===== src/rtl/cim_seq_ctrl.sv =====
// Bit-serial compute-in-memory sequencer: runs one job over bit-planes 0..L while a
// weight loader fills the shadow bank, then swaps banks once the job FSM is idle.
module cim_seq_ctrl #(
    parameter int WEIGHT_BITS = 12,
    parameter int WDEPTH      = 144,
    parameter int ACC_LAT     = 2
) (
    input  logic                   clk,
    input  logic                   rst_n,
    input  logic                   start_valid,
    output logic                   start_ready,
    input  logic [3:0]             cfg_last_sel,
    input  logic                   cfg_signed,
    input  logic                   w_valid,
    output logic                   w_ready,
    input  logic [WEIGHT_BITS-1:0] w_data,
    output logic [3:0]             sel,
    output logic                   mac_on_pong_row,
    output logic                   write_to_pong_row,
    output logic                   start_acc,
    output logic                   signed_op,
    output logic                   we,
    output logic [7:0]             wa,
    output logic [WEIGHT_BITS-1:0] d_in,
    output logic                   busy,
    output logic                   out_valid,
    output logic                   swap_pulse,
    output logic [1:0]             fsm_state
);

    typedef enum logic [1:0] {
        IDLE  = 2'd0,
        RUN   = 2'd1,
        DRAIN = 2'd2,
        DONE  = 2'd3
    } state_t;

    localparam logic [7:0] LAST_ROW   = 8'(WDEPTH - 1);
    localparam logic [3:0] DRAIN_LAST = 4'(ACC_LAT - 1);

    state_t                 state, state_n;
    logic [3:0]             last_sel, last_sel_n;
    logic [3:0]             drain_cnt, drain_cnt_n;
    logic [7:0]             wr_ptr, wr_ptr_n;
    logic                   shadow_full, shadow_full_n;
    logic                   bank_valid, bank_valid_n;

    logic [3:0]             sel_n;
    logic                   start_acc_n, signed_op_n, we_n, mac_n, wtp_n;
    logic                   busy_n, out_valid_n, swap_n, start_ready_n, w_ready_n;
    logic [7:0]             wa_n;
    logic [WEIGHT_BITS-1:0] d_in_n;
    logic                   start_fire, w_fire;

    // Handshakes: a transfer happens on the rising edge where valid and ready are both 1.
    // Both ready outputs are flops computed from next-cycle state, so they never depend
    // combinationally on valid; valid may be held or dropped freely and nothing is queued.
    assign start_fire = start_valid && start_ready;
    assign w_fire     = w_valid && w_ready;
    assign fsm_state  = state;

    always_comb begin
        state_n       = state;
        last_sel_n    = last_sel;
        drain_cnt_n   = drain_cnt;
        wr_ptr_n      = wr_ptr;
        shadow_full_n = shadow_full;
        bank_valid_n  = bank_valid;
        sel_n         = sel;
        start_acc_n   = 1'b0;
        signed_op_n   = signed_op;
        we_n          = 1'b0;
        wa_n          = wa;
        d_in_n        = d_in;
        wtp_n         = write_to_pong_row;
        mac_n         = mac_on_pong_row;

        case (state)
            IDLE: begin
                if (start_fire) begin
                    state_n     = RUN;
                    last_sel_n  = cfg_last_sel;
                    signed_op_n = cfg_signed;
                    sel_n       = 4'd0;
                    start_acc_n = 1'b1;
                end
            end
            RUN: begin
                if (sel == last_sel) begin
                    state_n     = DRAIN;
                    drain_cnt_n = DRAIN_LAST;
                end else begin
                    sel_n = sel + 4'd1;
                end
            end
            DRAIN: begin
                if (drain_cnt == 4'd0) begin
                    state_n = DONE;
                end else begin
                    drain_cnt_n = drain_cnt - 4'd1;
                end
            end
            DONE: begin
                state_n = IDLE;
            end
            default: begin
                state_n = IDLE;
            end
        endcase

        // Loader writes into whichever bank the MAC side is not reading.
        if (w_fire) begin
            we_n   = 1'b1;
            wa_n   = wr_ptr;
            d_in_n = w_data;
            wtp_n  = ~mac_on_pong_row;
            if (wr_ptr == LAST_ROW) begin
                wr_ptr_n      = 8'd0;
                shadow_full_n = 1'b1;
            end else begin
                wr_ptr_n = wr_ptr + 8'd1;
            end
        end

        // swap_pulse is high exactly in the cycle the swap takes effect at its closing edge.
        if (swap_pulse) begin
            mac_n         = ~mac_on_pong_row;
            bank_valid_n  = 1'b1;
            shadow_full_n = 1'b0;
        end

        swap_n        = shadow_full_n && (state_n == IDLE) && !we_n;
        start_ready_n = (state_n == IDLE) && bank_valid_n && !swap_n;
        w_ready_n     = !shadow_full_n;
        busy_n        = (state_n != IDLE);
        out_valid_n   = (state_n == DONE);
    end

    always_ff @(posedge clk) begin
        if (!rst_n) begin
            state             <= IDLE;
            last_sel          <= 4'd0;
            drain_cnt         <= 4'd0;
            wr_ptr            <= 8'd0;
            shadow_full       <= 1'b0;
            bank_valid        <= 1'b0;
            sel               <= 4'd0;
            start_acc         <= 1'b0;
            signed_op         <= 1'b0;
            we                <= 1'b0;
            wa                <= 8'd0;
            d_in              <= '0;
            write_to_pong_row <= 1'b0;
            mac_on_pong_row   <= 1'b0;
            swap_pulse        <= 1'b0;
            start_ready       <= 1'b0;
            w_ready           <= 1'b0;
            busy              <= 1'b0;
            out_valid         <= 1'b0;
        end else begin
            state             <= state_n;
            last_sel          <= last_sel_n;
            drain_cnt         <= drain_cnt_n;
            wr_ptr            <= wr_ptr_n;
            shadow_full       <= shadow_full_n;
            bank_valid        <= bank_valid_n;
            sel               <= sel_n;
            start_acc         <= start_acc_n;
            signed_op         <= signed_op_n;
            we                <= we_n;
            wa                <= wa_n;
            d_in              <= d_in_n;
            write_to_pong_row <= wtp_n;
            mac_on_pong_row   <= mac_n;
            swap_pulse        <= swap_n;
            start_ready       <= start_ready_n;
            w_ready           <= w_ready_n;
            busy              <= busy_n;
            out_valid         <= out_valid_n;
        end
    end

endmodule


===== config.mk =====
export PLATFORM = asap7
export DESIGN_NAME = cim_seq_ctrl
export DESIGN_NICKNAME = d
export VERILOG_FILES = /design/src/rtl/cim_seq_ctrl.sv
export SDC_FILE = /design/constraint.sdc
export NUM_CORES = 1
export LEC_CHECK = 0
export ABC_AREA = 0
export BUFFER_PORTS_ARGS = -buffer_cell BUFx2_ASAP7_75t_R
export CORE_MARGIN = 1.5
export CORE_UTILIZATION = 40
export CORNER = TC
export DETAILED_ROUTE_END_ITERATION = 6
export GPL_TIMING_DRIVEN = 0
export HOLD_SLACK_MARGIN = 6.0
export SYNTH_ARGS = -nofsm -noshare
export SYNTH_HDL_FRONTEND = slang
export SYNTH_SLANG_ARGS = --single-unit

===== constraint.sdc =====
# times in ps, capacitances in fF
create_clock -name clk -period 350 [get_ports clk]
set_input_delay 70 -clock clk [delete_from_list [all_inputs] [get_ports clk]]
set_output_delay 70 -clock clk [all_outputs]
set_load 0.5 [all_outputs]

==> flow_summary.yaml, run 1 <==
outcome:
  outcome: "completed"
clock_tree:
  cts_max_path_buffers: 2
  post-cts-setup-buffers: 0
  cts_num_sinks: 54
  cts.repair.resized: 0
  clock_latency_ps: 58
  hold_buffers: 0
  cts-buffers-inserted: 5
  cts_tree: "done"
  root_buffer: "BUFx2"
  path_clk_slew_ps: 47
  htree_levels: 2
yosys:
  ys_types: 28
  yosys_warnings: 1
  synth_top_area_cell: "DFFHQNx1"
  synth_ff_type: "DFFHQNx1"
  synthTopCellsByCount: "54 x DFFHQNx1, 43 x INVx1, 31 x OA211x2"
  yosysTopAreaCellShare_pct: 45.65
  ys_seq_area_share_pct: 45.65
  postSynthAreaPerCell_um2: 0.1322
  ys_ff_latch: 54
  synthesis.instances: 261
  synth.area.top_cells: "DFFHQNx1 46%, OA211x2 10%, INVx1 5.5%"
  ys_async_sr_fraction_pct: 0
  synth.most_common_cell: "DFFHQNx1"
  synth_area_um2: 34.50
  synth_nets: 282
detailed_routing:
  drtIter0Drc: 34
  m4WireLength_um: 55
  viasPerCell: 6.356
  wl_per_cell_um: 1.822
  drc_errors: 0
  drt-total-wl_um: 707
  num_vias: 2466
  dr_wl_m3_um: 314
  wl_m2_um: 305
  detail_route.first_pass.iterations: 4
  ant_nets: 0
power_and_ir_drop:
  comb_power_share_pct: 10.6
  p_per_area_mw_per_mm2: 7156
  p_leak_nw: 38.73
  p_int_w: 0.0002228
  sw_frac_of_total_pct: 23.88
  switching_power_w: 0.00006992
  p_clk_share_pct: 25.1
  vdd_ir_drop_max_v: 0.001966
  seqPwrFrac_pct: 64.4
layout:
  diodes: 0
  areaGrowthSynthToFinish_pct: 18.60
  finalNonFillerCells: 388
  fill_cells: 463
  drive_above_1_share_pct: 42.86
  nNetsFinal: 344
sta:
  setup_tns_ps: 0
  whs_ps: 28.50
  setup_slack_ps: 89.33
  hold_viol_final: 0
  skew_ps: 6.445
  period_needed_ps: 260.7
  tightestPinTransition_ps: 66.50
  rsz0062_at_grt: "false"
  max_freq_ghz: 3.836
  slew_headroom_pct: 79.22
  slew_violations: 0
  fin_crit_sh_pct: 74.48
  finalSetupViolations: 0
global_route:
  grt-ovfl-total: 0
  grt_max_degree: 15
  grt_pass1_wl_um: 1121
  grt_pass1_vias: 2322
  grt_usage_pct: 5.720
run:
  cap_violations: 0
setup_path:
  r2r_setup_slack_ps: 89
  end_kind: "register"
  arrival_ps: 305
  rr_startpoint: "wr_ptr[0]$_SDFFE_PN0P_"
  crit_start: "wr_ptr[0]$_SDFFE_PN0P_"
  crit_type: "register to register"
  required_ps: 395
  path_max_fanout: 7
  r2r_end: "swap_pulse$_SDFF_PN0_"
  cp-start-kind: "register"
  critPathCapture: "swap_pulse$_SDFF_PN0_"
  reg2reg_depth: 5
die:
  rows: 33
  dieWidth_um: 12.29
  core_area_um2: 82.27
  die_h_um: 12.29
  dieArea_um2: 150.9
  boundaryPins: 57
  start_util_pct: 41.93
placed_design:
  preCtsSetupSlack_ps: 90.33
  io_buffer_count: 55
  dp_hpwl_um: 540.3
  dp.cells: 382
  place.gp.congestion: 0.5111
hold_path:
  min_path_type: "primary input to register"
==> registers in the layout, summed over array words and instances, names as in the netlist, 2 cells and up <==
register and count:
sel 4, fsm_state 2, last_sel 4, d_in 12, wr_ptr 8, drain_cnt 4
wa 8
==> power groups by stage <==
stage               clock (W)  sequential, W  combinational [W]
floorplan                   0       0.000197          0.0000192
global placement            0       0.000197          0.0000311
detailed placement          0       0.000197          0.0000313
CTS                 0.0000748       0.000188          0.0000314
global route        0.0000794       0.000189          0.0000330
finish              0.0000734       0.000188          0.0000309
==> cell type report <==
cell class	count	area, µm²	area share, %
Tap cell	66	1.925	4.704
Sequential cell	54	15.75	38.49
Buffer	14	1.123	2.744
Inverter	47	2.114	5.167
Timing Repair Buffer	55	4.010	9.800
Clock buffer	6	0.4811	1.176
Multi-Input combinational cell	146	15.51	37.92
==> layer usage <==
layer  up-vias  part of all wire, %  global-route usage, %
M1        1005                    -                      -
M2        1296                   43                  13.82
M3         127                   44                  10.54
M4          38                  7.8                  1.958
M5           0                  4.5                  1.634
M6           0                    0                      0
M7           -                    0                      0
==> how the worst min path moves through the flow <==
stage / startpoint / cells past startpoint / end / slack [ps]
global route: w_valid / 2 / we$_SDFF_PN0_ / 27
detailed placement: bank_valid$_SDFF_PN0_ / 1 / bank_valid$_SDFF_PN0_ / 52
CTS: w_valid / 2 / we$_SDFF_PN0_ / 28
finish: w_valid / 2 / we$_SDFF_PN0_ / 28
floorplan: bank_valid$_SDFF_PN0_ / 1 / bank_valid$_SDFF_PN0_ / 50
global placement: bank_valid$_SDFF_PN0_ / 1 / bank_valid$_SDFF_PN0_ / 51
==> kinds of logic (layout without fill, tap and decap cells) <==
logic type | after synthesis | count (layout) | synth area share, %
compound gates | 61 | 61 | 20.12
flops | 54 | 54 | 45.65
simple gates | 75 | 75 | 20.16
xor+xnor | 10 | 10 | 4.691
buf+inv | 61 | 122 | 9.383
==> metrics by stage <==
step / total power, W / util, % / area (µm²)
2_1_floorplan: 0.0002159 / - / 34.50
3_3_place_gp: 0.0002279 / 49.14 / 40.43
3_5_place_dp: 0.0002281 / 49.14 / 40.43
4_1_cts: 0.0002946 / 49.73 / 40.91
5_1_grt: 0.0003011 / 49.73 / 40.91
6_report: 0.0002928 / 49.73 / 40.91
==> worst max-delay path: stages (launching register included) <==
cell,delay [ps]
DFFHQNx1,77
OR3x1,46
OR4x1,44
BUFx6f,23
OAI21x1,19
AND4x2,37
==> placed cells by master, fill, tap and decap left out, drive strengths merged <==
cell type,instances
OR4,7
XNOR2,5
AND5,2
NAND2,16
OA211,31
OAI21,7
XOR2,5
BUF,75
OA21,6
AND3,11
OR2,1
AND4,7
NOR3,1
AO31,1
AOI21,7
AND2,9
INV,47
AO21,8
DFFHQN,54
OR5,1
AOI22,1
OR3,20
(Power assumes the default switching activity.)
==> inputs of run 2 (changes only) <==
--- a/config.mk
+++ b/config.mk
@@ -5,7 +5,7 @@
 export SDC_FILE = /design/constraint.sdc
 export NUM_CORES = 1
 export LEC_CHECK = 0
-export ABC_AREA = 0
+export ABC_AREA = 1
 export BUFFER_PORTS_ARGS = -buffer_cell BUFx2_ASAP7_75t_R
 export CORE_MARGIN = 1.5
 export CORE_UTILIZATION = 40
==> constraint.sdc (replaced) <==
# times in ps, capacitances in fF
create_clock -name clk -period 250 [get_ports clk]
set_input_delay 50 -clock clk [delete_from_list [all_inputs] [get_ports clk]]
set_output_delay 50 -clock clk [all_outputs]
set_load 0.5 [all_outputs]
==> run 2 against run 1 <==
Combinational power grew 54%. Hold slack lost 8.4 ps. Die area grew 3.7%. Critical path depth grew 3. Largest power group unchanged. Sequential share of layout area shrank 3.3 points. Largest cell class is now multi-input combinational cells. Critical endpoint is now sel[3]$_SDFFE_PN0P_. Core utilization grew 1.8 points.
==> flow_summary.yaml, run 2 <==
outcome:
  outcome: "completed"
clock_tree:
  root_buffer: "BUFx2"
  path_clk_slew_ps: 47
  cts_num_sinks: 54
  cts-buffers-inserted: 5
  cts_tree: "done"
  htree_levels: 2
  cts_max_path_buffers: 2
  clock_latency_ps: 58
yosys:
  synthesis.instances: 283
  synth_area_um2: 36.20
  synth.area.top_cells: "DFFHQNx1 43%, OA21x2 12%, INVx1 7.1%"
  ys_ff_latch: 54
  ys_seq_area_share_pct: 43.50
  postSynthAreaPerCell_um2: 0.1279
  yosysTopAreaCellShare_pct: 43.50
  synth_ff_type: "DFFHQNx1"
  synth_top_area_cell: "DFFHQNx1"
  ys_types: 28
  synth.most_common_cell: "INVx1"
  synthTopCellsByCount: "59 x INVx1, 54 x DFFHQNx1, 41 x OA21x2"
  synth_nets: 304
  yosys_warnings: 1
  ys_async_sr_fraction_pct: 0
detailed_routing:
  m4WireLength_um: 57
  wl_per_cell_um: 1.526
  ant_nets: 0
  drtIter0Drc: 52
  drt-total-wl_um: 670
  num_vias: 2469
  drc_errors: 0
  detail_route.first_pass.iterations: 4
  wl_m2_um: 290
  dr_wl_m3_um: 295
  viasPerCell: 5.624
sta:
  hold_viol_final: 0
  rsz0062_at_grt: "true"
  fin_crit_sh_pct: 99.59
  finalSetupViolations: 0
  setup_tns_ps: 0
  skew_ps: 5.923
  setup_slack_ps: 1.033
  slew_headroom_pct: 77.64
  slew_violations: 0
  tightestPinTransition_ps: 71.55
  period_needed_ps: 249.0
  max_freq_ghz: 4.017
setup_path:
  required_ps: 292
  arrival_ps: 291
  path_max_fanout: 5
  cp-start-kind: "register"
  crit_type: "register to register"
  end_kind: "register"
hold_path:
  min_path_type: "primary input to register"
die:
  start_util_pct: 41.73
  dieArea_um2: 156.6
  boundaryPins: 57
  rows: 34
  core_area_um2: 86.75
  dieWidth_um: 12.51
  die_h_um: 12.51
layout:
  regMostFlops: "d_in"
  drive_above_1_share_pct: 44.47
  largest_reg_flops: 12
  diodes: 0
  final_cell_mix: "91 x BUFx2, 59 x INVx1, 53 x DFFHQNx1"
  fill_cells: 458
  reg_top3: "d_in (12), wa (8), wr_ptr (8)"
  layout_commonest_cell: "BUFx2"
  finalNonFillerCells: 439
  areaGrowthSynthToFinish_pct: 23.56
  nNetsFinal: 392
placed_design:
  dp_hpwl_um: 510.5
  preCtsSetupSlack_ps: 0.8514
  io_buffer_count: 55
  dp.cells: 406
  place.gp.congestion: 0.5292
global_route:
  grt_pass1_vias: 2362
  grt_max_degree: 15
  grt_usage_pct: 5.345
  grt_pass1_wl_um: 1078
  grt-ovfl-total: 0
power_and_ir_drop:
  p_leak_nw: 42.57
  vdd_ir_drop_max_v: 0.003082
  p_per_area_mw_per_mm2: 9280
run:
  cap_violations: 0
[run 2: kinds of logic after synthesis]
family | share of synthesized area, %
AOI/OAI and AO/OA | 22.67
buffers and inverters | 10.15
and+or+nand+nor | 18.77
DFF | 43.50
xor gates and xnor gates | 4.913
[run 2: metrics by stage]
step | util (%) | area (µm²) | power [W] | hold slack, ps
after global routing | 51.56 | 44.73 | 0.0004281 | 17.11
after global placement | 48.64 | 42.19 | 0.0003183 | 62.42
after CTS | 50.37 | 43.70 | 0.0004166 | 6.392
final | 51.56 | 44.73 | 0.0004151 | 20.07
after floorplan | - | 36.20 | 0.0003028 | 52.57
after detailed placement | 48.64 | 42.19 | 0.0003185 | 62.63
[run 2: layout make-up]
| cell class | instances | area (µm²) | area share, % |
|---|---|---|---|
| inverters | 61 | 2.726 | 6.095 |
| well taps | 68 | 1.983 | 4.433 |
| multi-input cells | 156 | 16.78 | 37.52 |
| flip-flops and latches | 54 | 15.76 | 35.23 |
| clock buffers | 7 | 0.5103 | 1.141 |
| repair buffers | 81 | 6.022 | 13.46 |
| plain buffers | 12 | 0.9477 | 2.119 |
[run 2: worst paths after layout]
check                              to  slack (ps)  cells past startpoint                   start
max               sel[3]$_SDFFE_PN0P_           1                      8     sel[0]$_SDFFE_PN0P_
min          last_sel[2]$_SDFFE_PN0P_          20                      3         cfg_last_sel[2]
max reg2reg       sel[3]$_SDFFE_PN0P_           1                      8     sel[0]$_SDFFE_PN0P_
min reg2reg        w_ready$_SDFF_PN0_          59                      2  shadow_full$_SDFF_PN0_
[run 2: critical path, cell delays in order, from the launching register on]
cell and delay [ps]:
DFFHQNx1 62, BUFx6f 24, XOR2x1 26, NOR2x1 14
NAND2x1 15, AOI21x1 39, BUFx3 31, NAND2x1 9
AOI21x1 12
[run 2: per-layer routing]
| metal | share of wire [%] | global-route usage, % | up-vias |
|---|---|---|---|
| M7 | 0 | 0 | - |
| M6 | 0 | 0 | 0 |
| M5 | 4.0 | 1.840 | 0 |
| M4 | 8.5 | 1.659 | 33 |
| M3 | 44 | 10.00 | 103 |
| M2 | 43 | 12.66 | 1279 |
| M1 | - | - | 1054 |
[run 2: timing repair]
item	CTS	global route
resized for setup	0	1
pin swaps	0	8
setup buffers	3	5
hold buffers	10	8
hold endpoints to repair	10	8
setup endpoints to repair	3	12
[run 2: report_power, final]
part	switching (W)	internal [W]
logic	0.0000205	0.0000270
registers	0.00000261	0.000261
clock network	0.0000757	0.0000284
total	0.0000989	0.000316
==> inputs of run 3 (changes only) <==
--- a/config.mk
+++ b/config.mk
@@ -13,6 +13,7 @@
 export DETAILED_ROUTE_END_ITERATION = 6
 export GPL_TIMING_DRIVEN = 0
 export HOLD_SLACK_MARGIN = 6.0
+export REMOVE_ABC_BUFFERS = 1
 export SYNTH_ARGS = -nofsm -noshare
 export SYNTH_HDL_FRONTEND = slang
 export SYNTH_SLANG_ARGS = --single-unit
==> run 3 against run 2 <==
Count of clock-buffer cells in the layout is 1 higher. Sequential cell count stayed put. Critical endpoint is now wr_ptr[3]$_SDFFE_PN0P_. Core utilization increased by 0.84 points. Clock skew grew 0.22 ps. Worst setup slack gained 1.2 ps. Fmax rose by 0.50%. Final area rose by 1.6%.
==> flow_summary.yaml, run 3 (synthesis results as in run 2) <==
placed_design:
  post_dp_cell_area_um2: 41.32
  dp.cells: 395
  io_buffer_count: 56
  place.gp.congestion: 0.5172
  dp_hpwl_um: 480.1
die:
  core_area_um2: 86.75
  dieWidth_um: 12.51
  die_h_um: 12.51
  boundaryPins: 57
  dieArea_um2: 156.6
  start_util_pct: 41.73
  rows: 34
clock_tree:
  root_buffer: "BUFx2"
  htree_levels: 2
  cts_max_path_buffers: 2
  cts_num_sinks: 54
  clock_latency_ps: 59
  path_clk_slew_ps: 49
  cts-buffers-inserted: 5
  cts_tree: "done"
global_route:
  grt_pass1_wl_um: 1113
  grt_pass1_vias: 2509
  grt_usage_pct: 5.458
  grt-ovfl-total: 0
  grt_max_degree: 37
setup_path:
  slowest_delay_ps: 78
  reg2reg_depth: 6
  arrival_ps: 294
  end_kind: "register"
  crit_type: "register to register"
  cp_cell_sequence: "NOR2x2 -> INVx6 -> NOR2x2 -> NAND2x1 -> NAND2x1 -> AND3x1"
  path_max_fanout: 25
  worst_path_max_delay_cell: "DFFHQNx2"
  cp-start-kind: "register"
  required_ps: 296
detailed_routing:
  wl_m2_um: 276
  viasPerCell: 5.644
  drt-total-wl_um: 671
  dr_wl_m3_um: 317
  wl_per_cell_um: 1.539
  ant_nets: 0
  num_vias: 2461
  detail_route.first_pass.iterations: 2
  m4WireLength_um: 34
  drtIter0Drc: 59
  drc_errors: 0
layout:
  regMostFlops: "d_in"
  finalNonFillerCells: 436
  fin_area_um2: 45.46
  final_cell_mix: "79 x BUFx2, 55 x INVx1, 51 x DFFHQNx1"
  nNetsFinal: 388
  largest_reg_flops: 12
  diodes: 0
  reg_top3: "d_in (12), wa (8), wr_ptr (8)"
  areaGrowthSynthToFinish_pct: 25.57
  layout_commonest_cell: "BUFx2"
  drive_above_1_share_pct: 45.92
sta:
  slew_headroom_pct: 55.83
  rsz0062_at_grt: "true"
  fin_crit_sh_pct: 99.09
  slew_violations: 0
  finalSetupViolations: 0
  period_needed_ps: 247.7
  tightestPinTransition_ps: 141.3
  max_freq_ghz: 4.037
  hold_viol_final: 0
  skew_ps: 6.144
run:
  cap_violations: 0
power_and_ir_drop:
  p_clk_share_pct: 34.9
  p_leak_nw: 44.00
  seqPwrFrac_pct: 54.9
  p_int_w: 0.0003722
  p_per_area_mw_per_mm2: 10550
  p_total_w: 0.0004796
  switching_power_w: 0.0001074
  comb_power_share_pct: 10.1
  sw_frac_of_total_pct: 22.39
  vdd_ir_drop_max_v: 0.003837
hold_path:
  worstHoldPathCells: 3
  min_path_type: "primary input to register"
outcome:
  outcome: "completed"
## run 3: layer usage
layer,GRT usage [%],vias to the layer above,part of all wire [%]
M1,-,1048,-
M2,11.64,1276,41
M3,10.93,90,47
M4,1.866,47,5.1
M5,2.187,0,6.4
M6,0,0,0
M7,0,-,0
## run 3: area by class of cell
cell class	count	area [µm²]
clock buffers	8	1.123
flip-flops and latches	54	15.79
fillers	482	41.29
well taps	68	1.983
repair buffers	88	6.736
inverters	61	2.843
multi-input cells	157	16.99
## run 3: power by group through the flow
| stage | combinational [W] | clock (W) | sequential, W |
|---|---|---|---|
| 4_1_cts | 0.0000478 | 0.000170 | 0.000263 |
| 3_3_place_gp | 0.0000410 | 0 | 0.000275 |
| 3_5_place_dp | 0.0000412 | 0 | 0.000275 |
| 5_1_grt | 0.0000517 | 0.000177 | 0.000264 |
| 6_report | 0.0000485 | 0.000168 | 0.000263 |
| 2_1_floorplan | 0.0000236 | 0 | 0.000275 |
## run 3: worst paths after layout
kind                                              from                       end  slack [ps]
worst max-delay path                w_ready$_SDFF_PN0_    wr_ptr[3]$_SDFFE_PN0P_           2
worst min-delay path                   cfg_last_sel[3]  last_sel[3]$_SDFFE_PN0P_          20
worst max register to register      w_ready$_SDFF_PN0_    wr_ptr[3]$_SDFFE_PN0P_           2
worst min register to register  shadow_full$_SDFF_PN0_        w_ready$_SDFF_PN0_          60
## run 3: repair_timing
item / in CTS / in global routing
setup endpoints to repair: 30 / 12
setup buffers: 7 / 7
endpoints found under the hold margin: 18 / 0
gates resized for setup: 8 / 6
pin swaps: 1 / 4
cloned: 1 / 0
hold buffers: 18 / 0
## run 3: through the flow
step	util, %	setup WS [ps]	hold WS, ps	setup TNS [ps]
after CTS	51.48	1.504	17.21	0
after global placement	47.63	-181.2	62.62	-3895
final	52.40	2.277	19.68	0
after floorplan	-	-91.46	50.46	-1194
after global routing	52.40	-3.018	15.06	-6.966
after detailed placement	47.63	-180.0	61.98	-3837
## run 3: worst max-delay path: cells and delay by family, from the launching register on
family        cells  cell delay, ps
flops             1              78
buf+inv           1              27
simple gates      5             115
